**src/rtl/hazard_stall_ctrl_pkg.sv**
```systemverilog
// Shared hazard-controller types: FSM state encoding, ID source-field slots and id_use bit map.
// Latency: n/a (types, constants and a pure packing function only).
// Backpressure: n/a.
package vliw_pkg;

    localparam int REG_W      = 3;
    localparam int NUM_SRC    = 6;
    localparam int WAIT_CNT_W = 4;

    // id_use bit positions; the packed source vector uses the same slot order
    localparam int USE_RD_SW       = 0;
    localparam int USE_LW_SW_SEL   = 1;
    localparam int USE_ADD_SEL     = 2;
    localparam int USE_SUB_RM_SEL  = 3;
    localparam int USE_SUB_RN_SEL  = 4;
    localparam int USE_CMP_SHFT_RD = 5;

    // Encoding 2'd3 is deliberately left unnamed: it is illegal and recovers to ST_RUN
    typedef enum logic [1:0] {
        ST_RUN      = 2'd0,
        ST_LU_STALL = 2'd1,
        ST_MEM_WAIT = 2'd2
    } hz_state_t;

    typedef logic [REG_W-1:0]                reg_idx_t;
    typedef logic [NUM_SRC-1:0][REG_W-1:0]   src_vec_t;

    // Place each ID source field in the slot matching its id_use bit
    function automatic src_vec_t pack_srcs(
        input reg_idx_t rd_sw,
        input reg_idx_t lw_sw_sel,
        input reg_idx_t add_sel,
        input reg_idx_t sub_rm_sel,
        input reg_idx_t sub_rn_sel,
        input reg_idx_t cmp_shft_rd
    );
        src_vec_t v;
        v[USE_RD_SW]       = rd_sw;
        v[USE_LW_SW_SEL]   = lw_sw_sel;
        v[USE_ADD_SEL]     = add_sel;
        v[USE_SUB_RM_SEL]  = sub_rm_sel;
        v[USE_SUB_RN_SEL]  = sub_rn_sel;
        v[USE_CMP_SHFT_RD] = cmp_shft_rd;
        return v;
    endfunction

endpackage

```
**src/rtl/hazard_stall_ctrl_if.sv**
```systemverilog
// Bundle between the pipeline (master) and the hazard/stall controller (slave).
// Latency: none; wires only.
// Backpressure: controller drives PCwrite/IFIDwrite/EXMEM_hold back to the pipeline.
interface hazard_stall_ctrl_if #(
    parameter int CNT_W = 16
);
    logic [2:0]       id_rd_sw;
    logic [2:0]       id_lw_sw_sel;
    logic [2:0]       id_add_sel;
    logic [2:0]       id_sub_rm_sel;
    logic [2:0]       id_sub_rn_sel;
    logic [2:0]       id_cmp_shft_rd;
    logic [5:0]       id_use;
    logic             id_flagRead;
    logic             IDEX_memRead1;
    logic             IDEX_regWrite1;
    logic             IDEX_flagWrite1;
    logic [2:0]       IDEX_rd1;
    logic             dmem_req;
    logic             dmem_ready;
    logic             PCwrite;
    logic             IFIDwrite;
    logic             IDEX_flush;
    logic             EXMEM_hold;
    logic [1:0]       hz_state;
    logic [CNT_W-1:0] stall_count;
    logic             mem_timeout;

    modport master (
        output id_rd_sw, id_lw_sw_sel, id_add_sel, id_sub_rm_sel, id_sub_rn_sel,
               id_cmp_shft_rd, id_use, id_flagRead, IDEX_memRead1, IDEX_regWrite1,
               IDEX_flagWrite1, IDEX_rd1, dmem_req, dmem_ready,
        input  PCwrite, IFIDwrite, IDEX_flush, EXMEM_hold, hz_state, stall_count,
               mem_timeout
    );

    modport slave (
        input  id_rd_sw, id_lw_sw_sel, id_add_sel, id_sub_rm_sel, id_sub_rn_sel,
               id_cmp_shft_rd, id_use, id_flagRead, IDEX_memRead1, IDEX_regWrite1,
               IDEX_flagWrite1, IDEX_rd1, dmem_req, dmem_ready,
        output PCwrite, IFIDwrite, IDEX_flush, EXMEM_hold, hz_state, stall_count,
               mem_timeout
    );

endinterface

```
**src/rtl/hazard_stall_ctrl_hz_reg_match.sv**
```systemverilog
// Six-way compare of ID source registers against the EX slot-1 destination.
// Latency: combinational.
// Backpressure: none; pure function of its inputs.
module hz_reg_match
    import vliw_pkg::*;
(
    input  src_vec_t            src_fields,
    input  logic [NUM_SRC-1:0]  id_use,
    input  reg_idx_t            IDEX_rd1,
    output logic                match
);

    // Any source that is actually read and names the in-flight destination is a match
    always_comb begin
        match = 1'b0;
        for (int i = 0; i < NUM_SRC; i++) begin
            if (id_use[i] && (src_fields[i] == IDEX_rd1)) begin
                match = 1'b1;
            end
        end
    end

endmodule

```
**src/rtl/hazard_stall_ctrl.sv**
```systemverilog
// Pipeline hazard controller: load-use / flag bubbles and data-memory wait stalls.
// Latency: control outputs combinational from state+inputs; state and counters registered.
// Backpressure: PCwrite/IFIDwrite low freeze fetch; EXMEM_hold freezes the back end on memory waits.
module hazard_stall_ctrl
    import vliw_pkg::*;
#(
    parameter int WAIT_MAX = 15,
    parameter int CNT_W    = 16
) (
    input  logic              clk,
    input  logic              reset_n,
    hazard_stall_ctrl_if.slave hz
);

    localparam logic [WAIT_CNT_W:0] WAIT_LIM = WAIT_MAX[WAIT_CNT_W:0];

    hz_state_t             state;
    hz_state_t             state_nxt;
    logic [CNT_W-1:0]      stall_cnt;
    logic [WAIT_CNT_W-1:0] wait_cnt;
    logic [WAIT_CNT_W:0]   wait_nxt;
    logic                  timeout;
    logic                  reg_match;
    logic                  load_use;
    logic                  flag_hz;
    logic                  mem_stall;
    logic                  pc_write;
    logic                  ifid_write;
    logic                  idex_flush;
    logic                  exmem_hold;

    hz_reg_match u_reg_match (
        .src_fields (pack_srcs(hz.id_rd_sw, hz.id_lw_sw_sel, hz.id_add_sel,
                               hz.id_sub_rm_sel, hz.id_sub_rn_sel, hz.id_cmp_shft_rd)),
        .id_use     (hz.id_use),
        .IDEX_rd1   (hz.IDEX_rd1),
        .match      (reg_match)
    );

    assign load_use  = hz.IDEX_memRead1 & hz.IDEX_regWrite1 & reg_match;
    assign flag_hz   = hz.IDEX_flagWrite1 & hz.id_flagRead;
    assign mem_stall = hz.dmem_req & ~hz.dmem_ready;
    assign wait_nxt  = {1'b0, wait_cnt} + {{WAIT_CNT_W{1'b0}}, 1'b1};

    // Next state and stall controls; memory stall beats a load-use bubble, reset forces free-run
    always_comb begin
        pc_write   = 1'b1;
        ifid_write = 1'b1;
        idex_flush = 1'b0;
        exmem_hold = 1'b0;
        state_nxt  = state;
        case (state)
            ST_RUN: begin
                if (mem_stall) begin
                    pc_write   = 1'b0;
                    ifid_write = 1'b0;
                    exmem_hold = 1'b1;
                    state_nxt  = ST_MEM_WAIT;
                end else if (load_use || flag_hz) begin
                    pc_write   = 1'b0;
                    ifid_write = 1'b0;
                    idex_flush = 1'b1;
                    state_nxt  = ST_LU_STALL;
                end else begin
                    state_nxt  = ST_RUN;
                end
            end
            ST_LU_STALL: begin
                // Bubble already inserted; do not re-detect the same hazard
                state_nxt = mem_stall ? ST_MEM_WAIT : ST_RUN;
            end
            ST_MEM_WAIT: begin
                if (!hz.dmem_ready) begin
                    pc_write   = 1'b0;
                    ifid_write = 1'b0;
                    exmem_hold = 1'b1;
                    state_nxt  = ST_MEM_WAIT;
                end else begin
                    state_nxt  = ST_RUN;
                end
            end
            default: begin
                state_nxt = ST_RUN;
            end
        endcase
        if (!reset_n) begin
            pc_write   = 1'b1;
            ifid_write = 1'b1;
            idex_flush = 1'b0;
            exmem_hold = 1'b0;
        end
    end

    // State, saturating stall counter, memory-wait counter and sticky timeout
    always_ff @(posedge clk or negedge reset_n) begin
        if (!reset_n) begin
            state     <= ST_RUN;
            stall_cnt <= '0;
            wait_cnt  <= '0;
            timeout   <= 1'b0;
        end else begin
            state <= state_nxt;
            if (!pc_write && (stall_cnt != '1)) begin
                stall_cnt <= stall_cnt + CNT_W'(1);
            end
            if (state == ST_MEM_WAIT) begin
                if (wait_cnt != '1) begin
                    wait_cnt <= wait_nxt[WAIT_CNT_W-1:0];
                end
                if (wait_nxt >= WAIT_LIM) begin
                    timeout <= 1'b1;
                end
            end else if (state_nxt == ST_MEM_WAIT) begin
                wait_cnt <= '0;
            end
        end
    end

    assign hz.PCwrite     = pc_write;
    assign hz.IFIDwrite   = ifid_write;
    assign hz.IDEX_flush  = idex_flush;
    assign hz.EXMEM_hold  = exmem_hold;
    assign hz.hz_state    = state;
    assign hz.stall_count = stall_cnt;
    assign hz.mem_timeout = timeout;

endmodule

```
**src/flat_wrapper.sv**
```systemverilog
// flat-port wrapper written by rule: the top's interface ports become plain ports
module hazard_stall_ctrl_flat import vliw_pkg::*;
#(
    parameter int WAIT_MAX = 15,
    parameter int CNT_W    = 16
)
  (clk, reset_n, hz_id_rd_sw, hz_id_lw_sw_sel, hz_id_add_sel, hz_id_sub_rm_sel, hz_id_sub_rn_sel, hz_id_cmp_shft_rd, hz_id_use, hz_id_flagRead, hz_IDEX_memRead1, hz_IDEX_regWrite1, hz_IDEX_flagWrite1, hz_IDEX_rd1, hz_dmem_req, hz_dmem_ready, hz_PCwrite, hz_IFIDwrite, hz_IDEX_flush, hz_EXMEM_hold, hz_hz_state, hz_stall_count, hz_mem_timeout);
  hazard_stall_ctrl_if #(.CNT_W(CNT_W)) hz_i ();
  input  logic clk;
  input  logic reset_n;
  input wire logic [$bits(hz_i.id_rd_sw)-1:0] hz_id_rd_sw;
  input wire logic [$bits(hz_i.id_lw_sw_sel)-1:0] hz_id_lw_sw_sel;
  input wire logic [$bits(hz_i.id_add_sel)-1:0] hz_id_add_sel;
  input wire logic [$bits(hz_i.id_sub_rm_sel)-1:0] hz_id_sub_rm_sel;
  input wire logic [$bits(hz_i.id_sub_rn_sel)-1:0] hz_id_sub_rn_sel;
  input wire logic [$bits(hz_i.id_cmp_shft_rd)-1:0] hz_id_cmp_shft_rd;
  input wire logic [$bits(hz_i.id_use)-1:0] hz_id_use;
  input wire logic [$bits(hz_i.id_flagRead)-1:0] hz_id_flagRead;
  input wire logic [$bits(hz_i.IDEX_memRead1)-1:0] hz_IDEX_memRead1;
  input wire logic [$bits(hz_i.IDEX_regWrite1)-1:0] hz_IDEX_regWrite1;
  input wire logic [$bits(hz_i.IDEX_flagWrite1)-1:0] hz_IDEX_flagWrite1;
  input wire logic [$bits(hz_i.IDEX_rd1)-1:0] hz_IDEX_rd1;
  input wire logic [$bits(hz_i.dmem_req)-1:0] hz_dmem_req;
  input wire logic [$bits(hz_i.dmem_ready)-1:0] hz_dmem_ready;
  output wire logic [$bits(hz_i.PCwrite)-1:0] hz_PCwrite;
  output wire logic [$bits(hz_i.IFIDwrite)-1:0] hz_IFIDwrite;
  output wire logic [$bits(hz_i.IDEX_flush)-1:0] hz_IDEX_flush;
  output wire logic [$bits(hz_i.EXMEM_hold)-1:0] hz_EXMEM_hold;
  output wire logic [$bits(hz_i.hz_state)-1:0] hz_hz_state;
  output wire logic [$bits(hz_i.stall_count)-1:0] hz_stall_count;
  output wire logic [$bits(hz_i.mem_timeout)-1:0] hz_mem_timeout;
  assign hz_i.id_rd_sw = hz_id_rd_sw;
  assign hz_i.id_lw_sw_sel = hz_id_lw_sw_sel;
  assign hz_i.id_add_sel = hz_id_add_sel;
  assign hz_i.id_sub_rm_sel = hz_id_sub_rm_sel;
  assign hz_i.id_sub_rn_sel = hz_id_sub_rn_sel;
  assign hz_i.id_cmp_shft_rd = hz_id_cmp_shft_rd;
  assign hz_i.id_use = hz_id_use;
  assign hz_i.id_flagRead = hz_id_flagRead;
  assign hz_i.IDEX_memRead1 = hz_IDEX_memRead1;
  assign hz_i.IDEX_regWrite1 = hz_IDEX_regWrite1;
  assign hz_i.IDEX_flagWrite1 = hz_IDEX_flagWrite1;
  assign hz_i.IDEX_rd1 = hz_IDEX_rd1;
  assign hz_i.dmem_req = hz_dmem_req;
  assign hz_i.dmem_ready = hz_dmem_ready;
  assign hz_PCwrite = hz_i.PCwrite;
  assign hz_IFIDwrite = hz_i.IFIDwrite;
  assign hz_IDEX_flush = hz_i.IDEX_flush;
  assign hz_EXMEM_hold = hz_i.EXMEM_hold;
  assign hz_hz_state = hz_i.hz_state;
  assign hz_stall_count = hz_i.stall_count;
  assign hz_mem_timeout = hz_i.mem_timeout;
  hazard_stall_ctrl #(.WAIT_MAX(WAIT_MAX), .CNT_W(CNT_W)) u_core (.clk(clk), .reset_n(reset_n), .hz(hz_i));
endmodule
```
**config.mk**
```make
export PLATFORM = asap7
export DESIGN_NAME = hazard_stall_ctrl_flat
export DESIGN_NICKNAME = d
export VERILOG_FILES = /design/src/rtl/hazard_stall_ctrl_pkg.sv /design/src/rtl/hazard_stall_ctrl_if.sv /design/src/rtl/hazard_stall_ctrl_hz_reg_match.sv /design/src/rtl/hazard_stall_ctrl.sv /design/src/flat_wrapper.sv
export SDC_FILE = /design/constraint.sdc
export NUM_CORES = 1
export LEC_CHECK = 0
export CORE_ASPECT_RATIO = 0.9
export CORE_MARGIN = 1.2
export CORE_UTILIZATION = 60
export CORNER = WC
export CTS_CLUSTER_SIZE = 14
export DETAILED_ROUTE_END_ITERATION = 12
export DONT_BUFFER_PORTS = 1
export PLACE_DENSITY_LB_ADDON = 0.15
export SLEW_MARGIN = 20
export SYNTH_ARGS = -nofsm -noshare
export SYNTH_HDL_FRONTEND = slang
export SYNTH_SLANG_ARGS = --single-unit
export TNS_END_PERCENT = 50
```
**constraint.sdc**
```tcl
# times in ps, capacitances in fF
create_clock -name clk -period 587 [get_ports clk]
set_input_delay 29.35 -clock clk [delete_from_list [all_inputs] [get_ports clk]]
set_output_delay 29.35 -clock clk [all_outputs]
set_load 5 [all_outputs]
```
==> flow_summary.toml, run 1 <==
[finish]
fillers = 177
syn_to_final_growth_pct = 11.8
layout-drive-gt1-share_pct = 27.4
antenna_cells = 0
final_core_util_pct = 70.4
mostFrequentLayoutCells = "INVx1 (25), XNOR2x2 (25), DFFASRHQNx1 (23), TIEHIx1 (23), AND4x1 (14)"
nNetsFinal = 226
multi_input_area_um2 = 12.5
seq_area_um2 = 8.72
fin_cells = 232

[setup_path]
endpoint_kind = "primary output"
crit_type = "flip-flop to primary output"
cp_data_required_time_ps = 558
r2r_slack_ps = 48
start_kind = "flip-flop"
rr_endpoint = "u_core.hz.stall_count[8]"
arrival_ps = 534
r2r-start = "u_core.hz.stall_count[3]"
reg2reg_depth = 6
path_max_fanout = 17

[min_path]
worstHoldPathType = "input port to asynchronous set/reset pin"

[timing]
fin_skew_ps = 8.90
fin_crit_sh_pct = 96.0
hold_viol = 0
relSlewSlack_pct = 35.7
setup_viol = 0
finalCriticalPeriod_ps = 564
setup_ws_ps = 23.3
finalHoldWorstSlack_ps = 2.09
tightest_slew_ps = 206
fmax_mhz = 1770
drv_slew = 0
fin_setup_tns_ps = 0
rsz0062_at_grt = "no"

[clock_network]
cts_max_path_buffers = 2
tritoncts = "done"
cts_root_buf = "BUFx2"
postCtsSetupRepairBufs = 0
h-tree-depth = 1
holdBufCountCts = 9
cts.sinks = 23
cts_buffers = 3
clk_pin_slew_ps = 61
clk_latency_ps = 72
cts_resized = 0

[place]
place_congestion = 0.529
dp_hpwl_um = 330
place_ws_ps = 61.0
dp_cells = 219
io_buffer_count = 0

[floorplan]
dieArea_um2 = 73.7
io_pins = 58
rows = 21
start_util_pct = 63.0
core_um2 = 36.4
die_width_um = 8.92
die-height_um = 8.27

[logic_synthesis]
synth.avg_cell_area_um2 = 0.143
synth_warnings = 1
synth_area_leaders = "DFFASRHQNx1 (38%), XNOR2x2 (17%), AND4x1 (6.2%)"
synthesis.area_um2 = 22.9
synthArstFlopShare_pct = 100
synth-seq-area-share_pct = 38.0
yosys.area.top_type_share_pct = 38.0
ys.flop_type = "DFFASRHQNx1"
synth_cell_types = 27
synth_seq_cells = 23
synthCells = 161
synth_top_area_cell = "DFFASRHQNx1"

[job]
cap_violations = 0

[route]
dr.first_iter.drc_count = 13
routed_via_density = 6.38
wl_um = 418
drcViolationCount = 0
vias = 1481
first_pass_iters = 2
drt.antenna.violating_nets = 0
post_drt_wl_per_cell_um = 1.80

[power]
peakVddDrop_mv = 2.27
p_leak_uw = 0.230
power_density_nw_per_um2 = 6030

[grt]
track_usage_pct = 7.20
grt_first_pass_wirelength_um = 678
grt_pass1_vias = 1483
grt_overflow = 0
grt_max_degree = 34

[run_status]
status = "complete, no violations"
-- flip-flops by register name, indices dropped and copies added, names as in the netlist --
| name | count |
|---|---|
| u_core.hz.mem_timeout | 1 |
| u_core.hz.hz_state | 2 |
| u_core.wait_cnt | 4 |
| u_core.hz.stall_count | 16 |
-- worst max path at each step --
stage | depth (start not counted) | slack [ps] | startpoint | end
finish | 5 | 23 | u_core.hz.hz_state[0] | hz_PCwrite
global route | 5 | 3 | u_core.hz.hz_state[0] | hz_PCwrite
CTS | 5 | 22 | u_core.hz.hz_state[0] | hz_PCwrite
detailed placement | 6 | 61 | u_core.hz.stall_count[3] | u_core.hz.stall_count[8]
global placement | 6 | 69 | u_core.hz.stall_count[3] | u_core.hz.stall_count[8]
floorplan | 8 | 68 | u_core.hz.hz_state[1] | hz_PCwrite
-- cell families (layout without fill, tap and decap cells) --
kind of cell | count (synthesis) | count (layout) | share of synthesized area [%]
simple gates | 56 | 56 | 23.4
xor+xnor | 32 | 32 | 22.7
buf+inv | 32 | 39 | 7.50
flops | 23 | 23 | 38.0
compound gates | 17 | 17 | 8.20
other cells | 1 | 23 | 0.191
-- layer usage --
layer  routed length [µm]  GRT usage (%)  vias to the layer above
M3                    196           13.8                      110
M1                      -              -                      559
M7                      0              0                        -
M2                    135           13.8                      785
M6                      0              0                        0
M5                     23           2.98                        0
M4                     62           5.15                       27
-- cell usage after synthesis, types with 2 or more instances --
library cell	instances
OAI21x1	4
AND3x1	8
NOR2x1	5
AO21x1	6
OR3x1	6
BUFx2	3
NAND2x1	3
OR4x1	5
OR5x1	2
XNOR2x2	25
DFFASRHQNx1	23
AND4x1	14
BUFx3	3
INVx1	25
AOI21x1	2
XNOR2x1	6
AND5x1	2
AND2x2	10
-- report_power, final --
part	total, µW	leakage, µW	switching [µW]	internal (µW)
registers	65.9	0.0575	14.1	51.7
clock network	20.3	0.00707	10.6	9.72
logic	68.5	0.165	40.5	27.8
total	155	0.230	65.2	89.2
-- worst max-delay path: stages, from the launching register on --
cell,delay (ps)
DFFASRHQNx1,126
OA211x2,81
OR4x1,61
OA21x2,70
AND2x2,47
INVx1,73
-- through the flow --
| stage | area [µm²] | power, µW |
|---|---|---|
| final | 25.7 | 155 |
| after global placement | 24.6 | 133 |
| after detailed placement | 24.6 | 134 |
| after floorplan | 23.9 | 129 |
| after global routing | 25.7 | 161 |
| after CTS | 25.7 | 156 |
-- cell type report --
type,instances,share of cell area (%)
Inverter,25,4.26
Tie cell,23,3.92
Clock buffer,4,1.65
Multi-Input combinational cell,105,48.6
Timing Repair Buffer,10,2.84
Tap cell,42,4.77
Sequential cell,23,34.0
Power figures use the tool's default switching activity.
==> run 2: changes to the inputs <==
--- a/config.mk
+++ b/config.mk
@@ -9,10 +9,12 @@
 export CORE_MARGIN = 1.2
 export CORE_UTILIZATION = 60
 export CORNER = WC
+export CTS_BUF_LIST = BUFx8_ASAP7_75t_R
 export CTS_CLUSTER_SIZE = 14
 export DETAILED_ROUTE_END_ITERATION = 12
 export DONT_BUFFER_PORTS = 1
 export PLACE_DENSITY_LB_ADDON = 0.15
+export RECOVER_POWER = 50
 export SLEW_MARGIN = 20
 export SYNTH_ARGS = -nofsm -noshare
 export SYNTH_HDL_FRONTEND = slang
==> run 2 against run 1 <==
  * Die area unchanged
  * Via count is 0.54% higher
  * Critical path depth did not move
  * Setup slack gained 18 ps
  * Non-clock buffer count shrank 3
  * Clock power rose by 23%
  * First-iteration DRC count is 69% higher
  * Largest power group unchanged
==> flow_summary.toml, run 2 (synthesis results as in run 1) <==
[route]
routed_via_density = 6.50
dr.first_iter.drc_count = 22
wl_um = 417
drcViolationCount = 0
first_pass_iters = 3
post_drt_wl_per_cell_um = 1.82
drt.antenna.violating_nets = 0
vias = 1489

[finish]
nNetsFinal = 223
mostFrequentLayoutCells = "INVx1 (25), XNOR2x2 (25), DFFASRHQNx1 (23), TIEHIx1 (23), AND4x1 (14)"
seq_area_um2 = 8.72
final_core_util_pct = 70.3
layout-drive-gt1-share_pct = 26.2
multi_input_area_um2 = 12.5
fin_cells = 229
fillers = 180
largest_reg_flops = 16
fin_area_um2 = 25.6
syn_to_final_growth_pct = 11.6
antenna_cells = 0

[clock_network]
clk_pin_slew_ps = 24
cts_buffers = 3
cts.sinks = 23
h-tree-depth = 1
tritoncts = "done"
clk_latency_ps = 64
postCtsSetupRepairBufs = 0
cts_root_buf = "BUFx8"
cts_max_path_buffers = 2

[place]
dp_hpwl_um = 330
place_congestion = 0.529
place_ws_ps = 61.0
io_buffer_count = 0
dp_cells = 219
dpl_cell_area_um2 = 24.6

[floorplan]
io_pins = 58
start_util_pct = 63.0
dieArea_um2 = 73.7
rows = 21
die-height_um = 8.27
die_width_um = 8.92
core_um2 = 36.4

[timing]
setup_ws_ps = 41.5
finalCriticalPeriod_ps = 545
setup_viol = 0
drv_slew = 0
fin_setup_tns_ps = 0
rsz0062_at_grt = "no"
fmax_mhz = 1830
tightest_slew_ps = 165
fin_crit_sh_pct = 92.9
fin_skew_ps = 2.83
relSlewSlack_pct = 48.5
hold_viol = 0

[setup_path]
path_max_fanout = 17
start_kind = "flip-flop"
r2r-start = "u_core.hz.stall_count[3]"
crit_type = "flip-flop to primary output"
setup.worst_path.start = "u_core.hz.hz_state[0]"
cp_data_required_time_ps = 558
endpoint_kind = "primary output"
arrival_ps = 516

[grt]
grt_first_pass_wirelength_um = 676
grt_overflow = 0
grt_pass1_vias = 1473
track_usage_pct = 7.20
grt_max_degree = 25

[min_path]
worstHoldStart = "reset_n"
worstHoldPathType = "input port to flip-flop"

[run_status]
status = "complete, no violations"

[power]
p_leak_uw = 0.230
peakVddDrop_mv = 2.50
power_density_nw_per_um2 = 6210

[job]
cap_violations = 0
-- run 2: cell count changes in the layout (fill, tap and decap cells not counted), sizes merged --
cell and delta:
BUF -4, INV +1
-- run 2: repair_timing --
item | 4_1_cts | 5_1_grt
gates resized for setup | 0 | 0
endpoints found under the hold margin | 27 | 0
hold buffers | 6 | 0
-- run 2: routing by layer --
metal | global-route usage [%] | vias to the layer above | wire, µm
M7 | 0 | - | 0
M6 | 0 | 0 | 0
M5 | 3.16 | 0 | 25
M4 | 5.27 | 29 | 67
M3 | 13.4 | 118 | 193
M2 | 13.9 | 789 | 131
M1 | - | 553 | -
-- run 2: layout make-up --
cell class              instances  share of cell area [%]
repair buffers                  7                    1.99
multi-input cells             105                    48.7
well taps                      42                    4.78
clock inverters                 1                   0.228
inverters                      25                    4.27
clock buffers                   3                    2.05
flip-flops and latches         23                    34.1
tie cells                      23                    3.93
-- run 2: power by group --
| part | total, µW | switching [µW] | leakage [µW] | internal (µW) |
|---|---|---|---|---|
| registers | 66.3 | 14.2 | 0.0575 | 52.1 |
| logic | 67.8 | 40.2 | 0.162 | 27.5 |
| clock network | 24.9 | 10.9 | 0.0106 | 14.0 |
-- run 2: critical path: stages, from the launching register on --
cell and delay (ps):
DFFASRHQNx1 115, OA211x2 81, OR4x1 61, OA21x2 70
AND2x2 48, INVx1 73
-- run 2: path summary, 6_finish.rpt --
kind / slack (ps) / endpoint / depth (start not counted)
setup reg to reg: 59 / u_core.hz.stall_count[8] / 6
max in group asynchronous: 536 / u_core.hz.stall_count[7] / 2
hold / removal: 2 / u_core.hz.stall_count[10] / 3
min in group asynchronous: 12 / u_core.hz.stall_count[5] / 2
setup / recovery: 42 / hz_PCwrite / 5
hold reg to reg: 85 / u_core.hz.mem_timeout / 1
-- run 2: per-stage QoR --
stage	total power, µW	hold WS, ps
6_report	159	1.65
5_1_grt	165	1.62
4_1_cts	160	0.694
3_5_place_dp	134	2.18
3_3_place_gp	133	2.12
2_1_floorplan	129	1.10
